<file path="config.mk">
export PLATFORM = ihp-sg13g2
export DESIGN_NAME = reg_scoreboard_flat
export DESIGN_NICKNAME = d
export VERILOG_FILES = /design/src/rtl/sb_pkg.sv /design/src/rtl/reg_scoreboard_if.sv /design/src/rtl/sb_counter.sv /design/src/rtl/reg_scoreboard.sv /design/src/flat_wrapper.sv
export SDC_FILE = /design/constraint.sdc
export NUM_CORES = 1
export LEC_CHECK = 0
export BUFFER_PORTS_ARGS = -buffer_cell sg13g2_buf_2
export CAP_MARGIN = 20
export CORE_MARGIN = 20
export CORE_UTILIZATION = 55
export CTS_CLUSTER_DIAMETER = 40
export DETAILED_ROUTE_END_ITERATION = 10
export GPL_TIMING_DRIVEN = 1
export HOLD_SLACK_MARGIN = 0.08
export PLACE_DENSITY = 0.79
export SETUP_SLACK_MARGIN = 0.05
export SYNTH_ARGS = -nofsm -noshare
export SYNTH_HDL_FRONTEND = slang
export SYNTH_SLANG_ARGS = --single-unit
</file>
<file path="constraint.sdc">
create_clock -name clk_i -period 3.1 [get_ports clk_i]
set_clock_uncertainty 0.05 [all_clocks]
set_input_delay 0.31 -clock clk_i [delete_from_list [all_inputs] [get_ports clk_i]]
set_output_delay 0.31 -clock clk_i [all_outputs]
set_load 0.01 [all_outputs]
</file>
<file path="src/rtl/sb_pkg.sv">
// Shared constants for the register scoreboard: register count, default
// in-flight depth and the counter width derived from it.
package sb_pkg;

    localparam int NUM_REGS        = 32;
    localparam int MAX_PENDING_DEF = 3;
    localparam int CNT_W           = $clog2(MAX_PENDING_DEF + 1);

    // Width needed to hold counts 0..max inclusive.
    function automatic int cnt_width(input int max);
        return $clog2(max + 1);
    endfunction

endpackage

</file>
<file path="src/rtl/reg_scoreboard_if.sv">
// Decode/writeback/kill signal bundle between the pipeline and the scoreboard.
// The issue handshake is issue_valid_i with stall_o acting as the inverse of ready.
interface reg_scoreboard_if;
    import sb_pkg::*;

    logic                issue_valid_i;
    logic [4:0]          issue_rs1_addr_i;
    logic [4:0]          issue_rs2_addr_i;
    logic                issue_rs1_used_i;
    logic                issue_rs2_used_i;
    logic [4:0]          issue_rd_addr_i;
    logic                issue_rd_wren_i;
    logic                stall_o;
    logic                wb_valid_i;
    logic [4:0]          wb_rd_addr_i;
    logic                wb_rd_wren_i;
    logic                kill_valid_i;
    logic [4:0]          kill_rd_addr_i;
    logic [NUM_REGS-1:0] busy_o;
    logic                err_o;

    modport master (
        output issue_valid_i, issue_rs1_addr_i, issue_rs2_addr_i,
               issue_rs1_used_i, issue_rs2_used_i, issue_rd_addr_i, issue_rd_wren_i,
               wb_valid_i, wb_rd_addr_i, wb_rd_wren_i, kill_valid_i, kill_rd_addr_i,
        input  stall_o, busy_o, err_o
    );

    modport slave (
        input  issue_valid_i, issue_rs1_addr_i, issue_rs2_addr_i,
               issue_rs1_used_i, issue_rs2_used_i, issue_rd_addr_i, issue_rd_wren_i,
               wb_valid_i, wb_rd_addr_i, wb_rd_wren_i, kill_valid_i, kill_rd_addr_i,
        output stall_o, busy_o, err_o
    );

endinterface

</file>
<file path="src/rtl/sb_counter.sv">
// Saturating up/down pending counter: one increment and up to two decrements
// netted into a single update; err pulses when the result had to be clamped.
module sb_counter
    import sb_pkg::*;
#(
    parameter int MAX = MAX_PENDING_DEF,
    parameter int W   = CNT_W
) (
    input  logic         clk,
    input  logic         rst,
    input  logic         inc,
    input  logic [1:0]   dec,
    output logic [W-1:0] count,
    output logic         err
);

    localparam logic [W-1:0] MAX_C = W'(MAX);

    logic [W-1:0] count_d;
    int           nxt;

    always_comb begin
        count_d = count;
        err     = 1'b0;
        nxt     = int'(count) + int'(inc) - int'(dec[0]) - int'(dec[1]);
        if (nxt < 0) begin
            count_d = '0;
            err     = 1'b1;
        end else if (nxt > MAX) begin
            count_d = MAX_C;
            err     = 1'b1;
        end else begin
            count_d = nxt[W-1:0];
        end
    end

    always_ff @(posedge clk or posedge rst) begin
        if (rst) count <= '0;
        else     count <= count_d;
    end

endmodule

</file>
<file path="src/rtl/reg_scoreboard.sv">
// Register scoreboard: counts in-flight writers per architectural register and
// stalls issue on RAW hazards or when a destination already has MAX_PENDING writers.
module reg_scoreboard
    import sb_pkg::*;
#(
    parameter int MAX_PENDING = MAX_PENDING_DEF
) (
    input  logic           clk_i,
    input  logic           rst_i,
    reg_scoreboard_if.slave bus
);

    localparam int           CW    = cnt_width(MAX_PENDING);
    localparam logic [CW-1:0] MAX_C = CW'(MAX_PENDING);

    logic [CW-1:0]       cnt [NUM_REGS];
    logic [NUM_REGS-1:0] busy;
    logic [NUM_REGS-1:0] err_vec;
    logic                err_q;
    logic                stall;
    logic                fire;

    assign fire = bus.issue_valid_i && !stall;

    // x0 is hardwired: never counted, never busy, never an error source.
    assign cnt[0]     = '0;
    assign busy[0]    = 1'b0;
    assign err_vec[0] = 1'b0;

    for (genvar i = 1; i < NUM_REGS; i++) begin : g_cnt
        logic       inc;
        logic [1:0] dec;

        assign inc    = fire && bus.issue_rd_wren_i && (bus.issue_rd_addr_i == 5'(i));
        assign dec[0] = bus.wb_valid_i && bus.wb_rd_wren_i && (bus.wb_rd_addr_i == 5'(i));
        assign dec[1] = bus.kill_valid_i && (bus.kill_rd_addr_i == 5'(i));

        sb_counter #(
            .MAX (MAX_PENDING),
            .W   (CW)
        ) u_cnt (
            .clk   (clk_i),
            .rst   (rst_i),
            .inc   (inc),
            .dec   (dec),
            .count (cnt[i]),
            .err   (err_vec[i])
        );

        assign busy[i] = |cnt[i];
    end

    // Stall reads registered counts only, so a same-cycle writeback never
    // releases a dependent (no write-to-read bypass in the register file).
    always_comb begin
        stall = 1'b0;
        if (bus.issue_valid_i) begin
            if (bus.issue_rs1_used_i && busy[bus.issue_rs1_addr_i]) stall = 1'b1;
            if (bus.issue_rs2_used_i && busy[bus.issue_rs2_addr_i]) stall = 1'b1;
            if (bus.issue_rd_wren_i && (bus.issue_rd_addr_i != 5'd0) &&
                (cnt[bus.issue_rd_addr_i] == MAX_C)) stall = 1'b1;
        end
    end

    always_ff @(posedge clk_i or posedge rst_i) begin
        if (rst_i) err_q <= 1'b0;
        else       err_q <= err_q | (|err_vec);
    end

    assign bus.stall_o = stall;
    assign bus.busy_o  = busy;
    assign bus.err_o   = err_q;

endmodule

</file>
<file path="src/flat_wrapper.sv">
// flat-port wrapper written by rule: the top's interface ports become plain ports
module reg_scoreboard_flat import sb_pkg::*;
#(
    parameter int MAX_PENDING = MAX_PENDING_DEF
)
  (clk_i, rst_i, bus_issue_valid_i, bus_issue_rs1_addr_i, bus_issue_rs2_addr_i, bus_issue_rs1_used_i, bus_issue_rs2_used_i, bus_issue_rd_addr_i, bus_issue_rd_wren_i, bus_wb_valid_i, bus_wb_rd_addr_i, bus_wb_rd_wren_i, bus_kill_valid_i, bus_kill_rd_addr_i, bus_stall_o, bus_busy_o, bus_err_o);
  reg_scoreboard_if bus_i ();
  input  logic clk_i;
  input  logic rst_i;
  input wire logic [$bits(bus_i.issue_valid_i)-1:0] bus_issue_valid_i;
  input wire logic [$bits(bus_i.issue_rs1_addr_i)-1:0] bus_issue_rs1_addr_i;
  input wire logic [$bits(bus_i.issue_rs2_addr_i)-1:0] bus_issue_rs2_addr_i;
  input wire logic [$bits(bus_i.issue_rs1_used_i)-1:0] bus_issue_rs1_used_i;
  input wire logic [$bits(bus_i.issue_rs2_used_i)-1:0] bus_issue_rs2_used_i;
  input wire logic [$bits(bus_i.issue_rd_addr_i)-1:0] bus_issue_rd_addr_i;
  input wire logic [$bits(bus_i.issue_rd_wren_i)-1:0] bus_issue_rd_wren_i;
  input wire logic [$bits(bus_i.wb_valid_i)-1:0] bus_wb_valid_i;
  input wire logic [$bits(bus_i.wb_rd_addr_i)-1:0] bus_wb_rd_addr_i;
  input wire logic [$bits(bus_i.wb_rd_wren_i)-1:0] bus_wb_rd_wren_i;
  input wire logic [$bits(bus_i.kill_valid_i)-1:0] bus_kill_valid_i;
  input wire logic [$bits(bus_i.kill_rd_addr_i)-1:0] bus_kill_rd_addr_i;
  output wire logic [$bits(bus_i.stall_o)-1:0] bus_stall_o;
  output wire logic [$bits(bus_i.busy_o)-1:0] bus_busy_o;
  output wire logic [$bits(bus_i.err_o)-1:0] bus_err_o;
  assign bus_i.issue_valid_i = bus_issue_valid_i;
  assign bus_i.issue_rs1_addr_i = bus_issue_rs1_addr_i;
  assign bus_i.issue_rs2_addr_i = bus_issue_rs2_addr_i;
  assign bus_i.issue_rs1_used_i = bus_issue_rs1_used_i;
  assign bus_i.issue_rs2_used_i = bus_issue_rs2_used_i;
  assign bus_i.issue_rd_addr_i = bus_issue_rd_addr_i;
  assign bus_i.issue_rd_wren_i = bus_issue_rd_wren_i;
  assign bus_i.wb_valid_i = bus_wb_valid_i;
  assign bus_i.wb_rd_addr_i = bus_wb_rd_addr_i;
  assign bus_i.wb_rd_wren_i = bus_wb_rd_wren_i;
  assign bus_i.kill_valid_i = bus_kill_valid_i;
  assign bus_i.kill_rd_addr_i = bus_kill_rd_addr_i;
  assign bus_stall_o = bus_i.stall_o;
  assign bus_busy_o = bus_i.busy_o;
  assign bus_err_o = bus_i.err_o;
  reg_scoreboard #(.MAX_PENDING(MAX_PENDING)) u_core (.clk_i(clk_i), .rst_i(rst_i), .bus(bus_i));
endmodule
</file>
==> results by group, run 1 <==
Pwr
  • Peak supply drop: 8.42 mV
  • Lkg Pwr: 702 nW
  • Power per cell area: 230 nW/um^2

Layout
  • FILL cells: 1420
  • Diodes inserted: 0
  • Share of post-route cells with drive strength above 1: 9.59%
  • Final #Nets: 1244
  • Layout area overhead: 2.77%
  • Most frequent cells in the layout: nor2_1, nand2_1, o21ai_1
  • Most common cell after layout, fill and taps aside: nor2_1

Setup path
  • Worst Path Class, Setup: reg -> out
  • R2R Path End: u_core.bus.err_o
  • Crit-path max FO: 8
  • Startpoint types: flop
  • Worst setup EP type: primary output
  • Critical Path AT: 2.49 ns
  • Worst r2r path cells: 13
  • Reg-to-reg slack, setup: 0.26 ns
  • CP required: 2.74 ns
  • FF-to-FF Start: u_core.g_cnt[4].u_cnt.count[0]

Timing
  • Tcrit/Tclk final: 92.0%
  • Fmax achieved: 351 MHz
  • Final hold vios: 0
  • Worst-Margin Slew: 0.469 ns
  • Final setup vio count: 0
  • Setup TNS: 0 ns
  • Final worst setup slack: 0.248 ns
  • Rel. slew slack: 81.3%
  • Pins over their fanout limit: 1
  • RSZ-0062 raised after global routing: no
  • Max-slew violations: 0
  • Final critical-path required period: 2.85 ns

Logic synthesis
  • Post-synth top flop: dfrbpq_1
  • Mapped Area: 14300 um^2
  • Syn Area/Cell: 12.1 um^2
  • Seq cells post-synth: 63
  • Main combinational cell family by area after synthesis: simple AND/OR/NAND/NOR gates
  • Mux cell area share after synthesis: 6.36%
  • Compound-gate portion of the synthesized area: 15.8%
  • Simple-gate share of the synthesized area: 38.2%
  • Yosys Warn Count: 1
  • Yosys cell types: 37
  • Syn Nets: 1219
  • Syn Inst Count: 1185
  • Sequential area share after synthesis: 21.5%
  • XOR/XNOR share of the synthesized area: 6.28%

Clocking
  • Number of post-CTS setup repair buffers: 0
  • Cts hold-fix bufs: 0
  • # resized after CTS: 0
  • TritonCTS clock tree: done
  • Clock sinks: 63
  • CTS max path bufs: 2
  • CTS buffer count: 17
  • Worst skew pair latency: 0.31 ns
  • H-Tree Depth: 4
  • Root buf cell: buf_8
  • CTS clk-pin slew, worst paths: 0.03 ns

Detailed routing
  • DRT antenna net count: 0
  • Drt pass-1 iters: 5
  • Post-Route WL: 37200 um
  • Starting DRC count in detailed routing: 696
  • Via count: 8585
  • DR vias/cell: 7.10
  • Wirelength per Cell: 30.7 um
  • DRC: 0

Global route
  • Total gr overflow: 0
  • Pin count of the biggest net entering global routing: 17
  • Global-route wire length before repair: 55100 um
  • Number of global-route vias before repair: 7973
  • Total GRT Usage: 12.2%
  • Initial antenna violation count: 0

Floorplan
  • Row cnt: 41
  • Die width: 201 um
  • Starting Density: 57.5%
  • Tap cells: 0
  • Die Ht: 201 um
  • Die area: 40600 um^2
  • Placeable Area: 24900 um^2
  • Top Ports: 68

Min path
  • HP Class: in -> async

Run status
  • Failing checks: fanout limit
  • Status: finished, violations left

Placed design
  • Pre-CTS WS: 0.124 ns
  • Detailed placement HPWL: 30600 um
  • Port bufs: 66
  • RePlAce Congestion: 0.627

Run
  • # Max-Cap Violations: 0
==> per-stage QoR <==
stage | utilization (%) | hold WS, ns | cells | cell area (um^2) | power, W
floorplan | - | 0.246 | 1185 | 14300 | 0.00211
global placement | 55.9 | 0.274 | 1184 | 13900 | 0.00229
detailed placement | 55.9 | 0.276 | 1184 | 13900 | 0.00230
CTS | 58.9 | 0.285 | 1202 | 14700 | 0.00340
global route | 59.1 | 0.302 | 1209 | 14700 | 0.00354
finish | 59.1 | 0.287 | 1209 | 14700 | 0.00339
==> Yosys cell counts (19+ instances only) <==
cell      instances  share of area [%]
buf_1            53                2.7
dfrbpq_1         63                 22
xor2_1           20                2.0
nand3_1          34                2.2
o21ai_1         127                8.0
nor3_1           50                3.2
buf_4            30                3.0
a21oi_1          63                4.0
nand4_1          25                1.9
buf_2            19                1.2
or2_1            58                3.7
mux2_1           25                3.2
and2_1           35                2.2
nor2_1          142                7.2
xnor2_1          42                4.3
nand2_1         132                6.7
nand2b_1         36                2.3
nor2b_1          34                2.2
inv_1            47                1.8
==> routing by layer <==
| metal | vias to the layer above | GRT usage, % | share of wire, % | wire length [um] |
|---|---|---|---|---|
| Metal1 | 4081 | - | - | - |
| Metal5 | - | 0 | 0.26 | 97 |
| Metal4 | 19 | 0.849 | 11 | 3970 |
| Metal3 | 543 | 20.2 | 45 | 16900 |
| Metal2 | 3942 | 28.8 | 44 | 16200 |
==> final cells by class <==
class                           instances  area, um^2  share of cell area (%)
Timing Repair Buffer                  124        1030                    7.02
Multi-Input combinational cell        952        9560                    64.9
Tie cell                                1        7.26                  0.0493
Inverter                               51         285                    1.93
Clock inverter                          1        5.44                  0.0370
Sequential cell                        63        3090                    21.0
Clock buffer                           17         749                    5.09
==> sequential cells by signal, indices dropped and copies added, names as in the netlist <==
name	flops
u_core.g_cnt.u_cnt.count	62
u_core.bus.err_o	1
==> cells by family (layout without fill, tap and decap cells) <==
family,count (synthesis),in the layout
AO/OA/AOI/OAI,233,233
XOR/XNOR,62,62
buffers and inverters,169,193
flip-flops,63,63
multiplexers,37,37
other,1,1
AND/OR/NAND/NOR,620,620
==> power breakdown <==
part	total [W]	internal, W	switching [W]
logic	0.000824	0.000353	0.000471
registers	0.00148	0.00130	0.000176
clock network	0.00109	0.000773	0.000314
total	0.00339	0.00243	0.000962
==> worst max-delay path by stage <==
stage | start | endpoint | slack [ns] | cells past startpoint
final | u_core.g_cnt[4].u_cnt.count[0] | bus_stall_o | 0.25 | 12
after global routing | u_core.g_cnt[4].u_cnt.count[0] | u_core.bus.err_o | 0.08 | 14
after CTS | u_core.g_cnt[4].u_cnt.count[0] | u_core.bus.err_o | 0.16 | 13
after detailed placement | bus_issue_rs2_addr_i[1] | u_core.bus.err_o | 0.12 | 14
after global placement | bus_issue_rs2_addr_i[1] | u_core.bus.err_o | 0.21 | 15
after floorplan | bus_issue_rs2_addr_i[1] | u_core.bus.err_o | 0.80 | 14
==> critical path: stages, from the launching register on <==
cell      delay, ns
dfrbpq_1       0.24
nor2_1         0.29
mux4_1         0.28
and2_1         0.10
or4_1          0.08
and4_1         0.21
buf_1          0.17
buf_1          0.14
nand2_1        0.24
buf_1          0.17
a21oi_1        0.11
nor2b_1        0.05
buf_2          0.09
(Power assumes the default switching activity.)
==> run 2, diff against run 1 <==
--- a/config.mk
+++ b/config.mk
@@ -13,7 +13,8 @@
 export DETAILED_ROUTE_END_ITERATION = 10
 export GPL_TIMING_DRIVEN = 1
 export HOLD_SLACK_MARGIN = 0.08
-export PLACE_DENSITY = 0.79
+export PLACE_DENSITY = 0.82
+export RECOVER_POWER = 25
 export SETUP_SLACK_MARGIN = 0.05
 export SYNTH_ARGS = -nofsm -noshare
 export SYNTH_HDL_FRONTEND = slang
==> constraint.sdc (replaced) <==
create_clock -name clk_i -period 2.5 [get_ports clk_i]
set_clock_uncertainty 0.05 [all_clocks]
set_input_delay 0.25 -clock clk_i [delete_from_list [all_inputs] [get_ports clk_i]]
set_output_delay 0.25 -clock clk_i [all_outputs]
set_load 0.01 [all_outputs]
==> results by group, run 2 (synthesis gave the netlist of run 1 again) <==
Setup path
  • Slowest CP cell: and4_2
  • Crit-path max FO: 4
  • CP required: 2.63 ns
  • Worst Path Class, Setup: reg -> reg
  • Critical Path, Cell by Cell: or2_2 -> mux2_1 -> mux4_1 -> a22oi_1 -> and4_2 -> buf_1 -> nand4_1 -> buf_2 -> buf_4 -> buf_1 -> o21ai_1 -> o21ai_1 -> nor4_2 -> nand4_1 -> or4_1
  • Startpoint types: flop
  • Critical Path AT: 2.63 ns
  • Worst setup EP type: flop
  • Slowest Stage Delay on Critical Path: 0.24 ns

Timing
  • Tcrit/Tclk final: 100%
  • Fmax achieved: 399 MHz
  • Final critical-path required period: 2.51 ns
  • Final hold vios: 0
  • Setup TNS: -0.00604 ns
  • RSZ-0062 raised after global routing: yes
  • Max-slew violations: 0
  • Rel. slew slack: 84.2%
  • Final setup vio count: 1
  • Worst-Margin Slew: 0.397 ns
  • WHS: 0.250 ns
  • Final worst setup slack: -0.00604 ns
  • Pins over their fanout limit: 1

Detailed routing
  • DRC: 0
  • DRT Metal2 WL: 17200 um
  • Via count: 9084
  • DR vias/cell: 6.67
  • Drt pass-1 iters: 5
  • Wirelength per Cell: 28.5 um
  • Metal3 Wirelength: 16600 um
  • Starting DRC count in detailed routing: 931
  • Post-Route WL: 38700 um
  • DR WL Metal4: 4610 um
  • DRT antenna net count: 0

Global route
  • Total GRT Usage: 12.6%
  • Pin count of the biggest net entering global routing: 17
  • Total gr overflow: 0
  • Global-route wire length before repair: 56700 um
  • Number of global-route vias before repair: 8187
  • Initial antenna violation count: 0

Layout
  • Diodes inserted: 0
  • Share of post-route cells with drive strength above 1: 11.5%
  • Layout Cell Area excl Fill: 16000 um^2
  • Most frequent cells in the layout: buf_1, nor2_1, nand2_1
  • FILL cells: 1372
  • Final #Nets: 1396
  • Area of the multi-input gates: 9610 um^2
  • Register Area: 3090 um^2
  • Max reg flops: 62
  • Layout area overhead: 11.7%
  • Largest Register: u_core.g_cnt.u_cnt.count
  • Most common cell after layout, fill and taps aside: buf_1

Placed design
  • Post-DP Area: 15100 um^2
  • Detailed placement HPWL: 32200 um
  • Pre-CTS WS: -0.177 ns
  • Port bufs: 66
  • RePlAce Congestion: 0.595

Clocking
  • CTS max path bufs: 2
  • TritonCTS clock tree: done
  • CTS buffer count: 17
  • Clock sinks: 63
  • Root buf cell: buf_8
  • CTS clk-pin slew, worst paths: 0.03 ns
  • H-Tree Depth: 4
  • Worst skew pair latency: 0.30 ns
  • Cts hold-fix bufs: 0

Floorplan
  • Die width: 201 um
  • Tap cells: 0
  • Row cnt: 41
  • Placeable Area: 24900 um^2
  • Starting Density: 57.5%
  • Top Ports: 68
  • Die area: 40600 um^2
  • Die Ht: 201 um

Run status
  • Status: finished, violations left
  • Failing checks: fanout limit, setup timing

Run
  • # Max-Cap Violations: 0

Pwr
  • Peak supply drop: 11.6 mV
  • Power per cell area: 272 nW/um^2
  • Lkg Pwr: 639 nW

Min path
  • HP Class: in -> async
## run 2: cell type report
cell class                      count  area share (%)
Clock buffer                       17            4.68
Clock inverter                      1          0.0340
Inverter                           51            1.79
Multi-Input combinational cell    952            60.0
Sequential cell                    63            19.3
Tie cell                            1          0.0453
Timing Repair Buffer              276            14.1
## run 2: worst paths after layout
path / from / endpoint / slack, ns / cells after the start
max: u_core.g_cnt[25].u_cnt.count[1] / u_core.bus.err_o / -0.006 / 15
min: rst_i / u_core.g_cnt[18].u_cnt.count[1] / 0.25 / 2
max reg2reg: u_core.g_cnt[25].u_cnt.count[1] / u_core.bus.err_o / -0.006 / 15
min reg2reg: u_core.g_cnt[7].u_cnt.count[0] / u_core.g_cnt[7].u_cnt.count[0] / 0.34 / 2
max in group asynchronous: rst_i / u_core.bus.err_o / 1.56 / 4
min in group clk_i: bus_kill_rd_addr_i[3] / u_core.g_cnt[3].u_cnt.count[0] / 0.26 / 4
## run 2: timing repair
action | in CTS | in global routing
pin swaps | 1 | 15
cloned | 0 | 0
endpoints found under the setup margin | 3 | 7
gates resized for setup | 5 | 22
setup buffers | 1 | 7
## run 2: layer usage
metal   vias to the layer above  part of all wire, %  track usage, %
Metal2                     4013                   44            30.6
Metal1                     4398                    -               -
Metal4                       34                   12           0.882
Metal3                      639                   43            19.9
Metal5                        -                 0.81           0.131
## run 2: where the power goes
part / switching (W) / internal (W)
Combinational: 0.000787 / 0.000562
Sequential: 0.0000641 / 0.00161
Clock: 0.000371 / 0.000958
Total: 0.00122 / 0.00313
## run 2: per-stage QoR
step           cells  util [%]  power, W
4_1_cts         1354      63.7   0.00433
3_5_place_dp    1335      60.6   0.00299
5_1_grt         1361      64.2   0.00455
6_report        1361      64.2   0.00435
2_1_floorplan   1185         -   0.00261
3_3_place_gp    1335      60.6   0.00296
## run 2: critical path: cells and delay by family, from the launching register on
family	cells	cell delay, ns
AO/OA/AOI/OAI	3	0.31
buffers and inverters	4	0.38
flip-flops	1	0.17
multiplexers	2	0.33
AND/OR/NAND/NOR	6	1.12
==> run 3, diff against run 2 <==
--- a/config.mk
+++ b/config.mk
@@ -5,15 +5,16 @@
 export SDC_FILE = /design/constraint.sdc
 export NUM_CORES = 1
 export LEC_CHECK = 0
-export BUFFER_PORTS_ARGS = -buffer_cell sg13g2_buf_2
+export ABC_CLOCK_PERIOD_IN_PS = 2500
 export CAP_MARGIN = 20
 export CORE_MARGIN = 20
 export CORE_UTILIZATION = 55
 export CTS_CLUSTER_DIAMETER = 40
 export DETAILED_ROUTE_END_ITERATION = 10
+export DONT_BUFFER_PORTS = 1
 export GPL_TIMING_DRIVEN = 1
 export HOLD_SLACK_MARGIN = 0.08
-export PLACE_DENSITY = 0.82
+export PLACE_DENSITY = 0.79
 export RECOVER_POWER = 25
 export SETUP_SLACK_MARGIN = 0.05
 export SYNTH_ARGS = -nofsm -noshare
==> constraint.sdc (replaced) <==
create_clock -name clk_i -period 2.5 [get_ports clk_i]
set_clock_uncertainty 0.05 [all_clocks]
set_input_delay 0.5 -clock clk_i [delete_from_list [all_inputs] [get_ports clk_i]]
set_output_delay 0.5 -clock clk_i [all_outputs]
set_load 0.01 [all_outputs]
==> results by group, run 3 (synthesis gave the netlist of run 1 again) <==
Global route
  • Global-route wire length before repair: 57900 um
  • Total GRT Usage: 13.0%
  • Number of global-route vias before repair: 8238
  • Pin count of the biggest net entering global routing: 36
  • Total gr overflow: 0
  • Initial antenna violation count: 0

Placed design
  • Post-DP Area: 14400 um^2
  • Port bufs: 0
  • RePlAce Congestion: 0.634
  • Pre-CTS WS: -0.172 ns
  • Placed Instances: 1257
  • Detailed placement HPWL: 32400 um

Timing
  • Final worst setup slack: 0.0110 ns
  • RSZ-0062 raised after global routing: yes
  • Rel. slew slack: 84.9%
  • Final setup vio count: 0
  • Final critical-path required period: 2.49 ns
  • Final hold vios: 0
  • WHS: 0.295 ns
  • Pins over their fanout limit: 1
  • Tcrit/Tclk final: 99.6%
  • Fmax achieved: 402 MHz
  • Worst-Margin Slew: 0.378 ns
  • Max-slew violations: 0

Run status
  • Status: finished, violations left
  • Failing checks: fanout limit

Setup path
  • Worst setup EP type: flop
  • Startpoint types: flop
  • CP required: 2.63 ns
  • Worst Path Class, Setup: reg -> reg
  • Critical Path AT: 2.62 ns
  • Crit-path max FO: 4

Clocking
  • Root buf cell: buf_8
  • CTS buffer count: 17
  • TritonCTS clock tree: done
  • H-Tree Depth: 4
  • Cts hold-fix bufs: 0
  • Clock sinks: 63
  • CTS clk-pin slew, worst paths: 0.03 ns
  • CTS max path bufs: 2
  • Worst skew pair latency: 0.30 ns

Floorplan
  • Placeable Area: 24900 um^2
  • Starting Density: 57.5%
  • Die width: 201 um
  • Row cnt: 41
  • Die area: 40600 um^2
  • Die Ht: 201 um
  • Top Ports: 68
  • Tap cells: 0

Detailed routing
  • Metal3 Wirelength: 17000 um
  • DR vias/cell: 7.03
  • DRT antenna net count: 0
  • Wirelength per Cell: 30.4 um
  • Via count: 9127
  • Post-Route WL: 39400 um
  • DR WL Metal4: 4830 um
  • DRC: 0
  • Drt pass-1 iters: 5
  • DRT Metal2 WL: 17200 um
  • Starting DRC count in detailed routing: 1026

Layout
  • Final #Nets: 1333
  • Most common cell after layout, fill and taps aside: buf_1
  • Non-filler cells, final: 1298
  • Share of post-route cells with drive strength above 1: 7.01%
  • Largest Register: u_core.g_cnt.u_cnt.count
  • Layout area overhead: 8.04%
  • Most frequent cells in the layout: buf_1, nor2_1, nand2_1
  • Layout Cell Area excl Fill: 15500 um^2
  • FILL cells: 1370
  • Max reg flops: 62
  • Diodes inserted: 0

Pwr
  • Power per cell area: 279 nW/um^2
  • Power Total: 0.00432 W
  • Lkg Pwr: 666 nW
  • Peak supply drop: 6.98 mV

Run
  • # Max-Cap Violations: 0

Min path
  • HP Class: reg -> reg
## run 3: path summary, 6_finish.rpt
check,from,endpoint,slack (ns),cells after the start
max,u_core.g_cnt[28].u_cnt.count[0],u_core.bus.err_o,0.01,14
min,u_core.g_cnt[7].u_cnt.count[1],u_core.g_cnt[7].u_cnt.count[1],0.29,2
min in group asynchronous,rst_i,u_core.g_cnt[26].u_cnt.count[1],0.47,1
max in group asynchronous,rst_i,u_core.g_cnt[22].u_cnt.count[0],1.21,4
max reg2reg,u_core.g_cnt[28].u_cnt.count[0],u_core.bus.err_o,0.01,14
min reg2reg,u_core.g_cnt[7].u_cnt.count[1],u_core.g_cnt[7].u_cnt.count[1],0.29,2
## run 3: metrics by stage
stage	utilization (%)	TNS, ns
after global routing	62.1	-0.116
after detailed placement	57.7	-0.395
final	62.1	0
after floorplan	-	0
after CTS	61.2	0
after global placement	57.7	-0.108
## run 3: final cells by class
| class | count | area (um^2) | area share (%) |
|---|---|---|---|
| clock buffers | 17 | 749 | 4.84 |
| clock inverters | 1 | 5.44 | 0.0352 |
| inverters | 51 | 301 | 1.95 |
| multi-input cells | 952 | 9620 | 62.1 |
| flip-flops and latches | 63 | 3090 | 19.9 |
| tie cells | 1 | 7.26 | 0.0469 |
| repair buffers | 213 | 1710 | 11.1 |
## run 3: worst max-delay path: stages, from the launching register on
cell,delay [ns]
dfrbpq_1,0.21
or2_1,0.17
mux2_1,0.14
mux4_1,0.20
a22oi_1,0.08
and4_2,0.26
buf_8,0.11
nand4_1,0.16
buf_2,0.14
o21ai_1,0.15
nand2_2,0.10
a221oi_1,0.18
nand4_1,0.11
buf_2,0.11
or4_1,0.20
## run 3: metal layers
layer	part of all wire (%)	track usage, %
Metal2	44	31.1
Metal3	43	20.4
Metal4	12	1.41
Metal5	0.91	0.122
## run 3: repair_timing
action,in CTS,in global routing
endpoints found under the setup margin,2,6
resized for setup,22,17
pin swaps,5,21
endpoints found under the hold margin,0,0
setup buffers,5,18
## run 3: power by group
part	switching (W)	total [W]	internal, W
combinational	0.000748	0.00128	0.000532
sequential	0.0000822	0.00170	0.00161
clock	0.000381	0.00134	0.000958
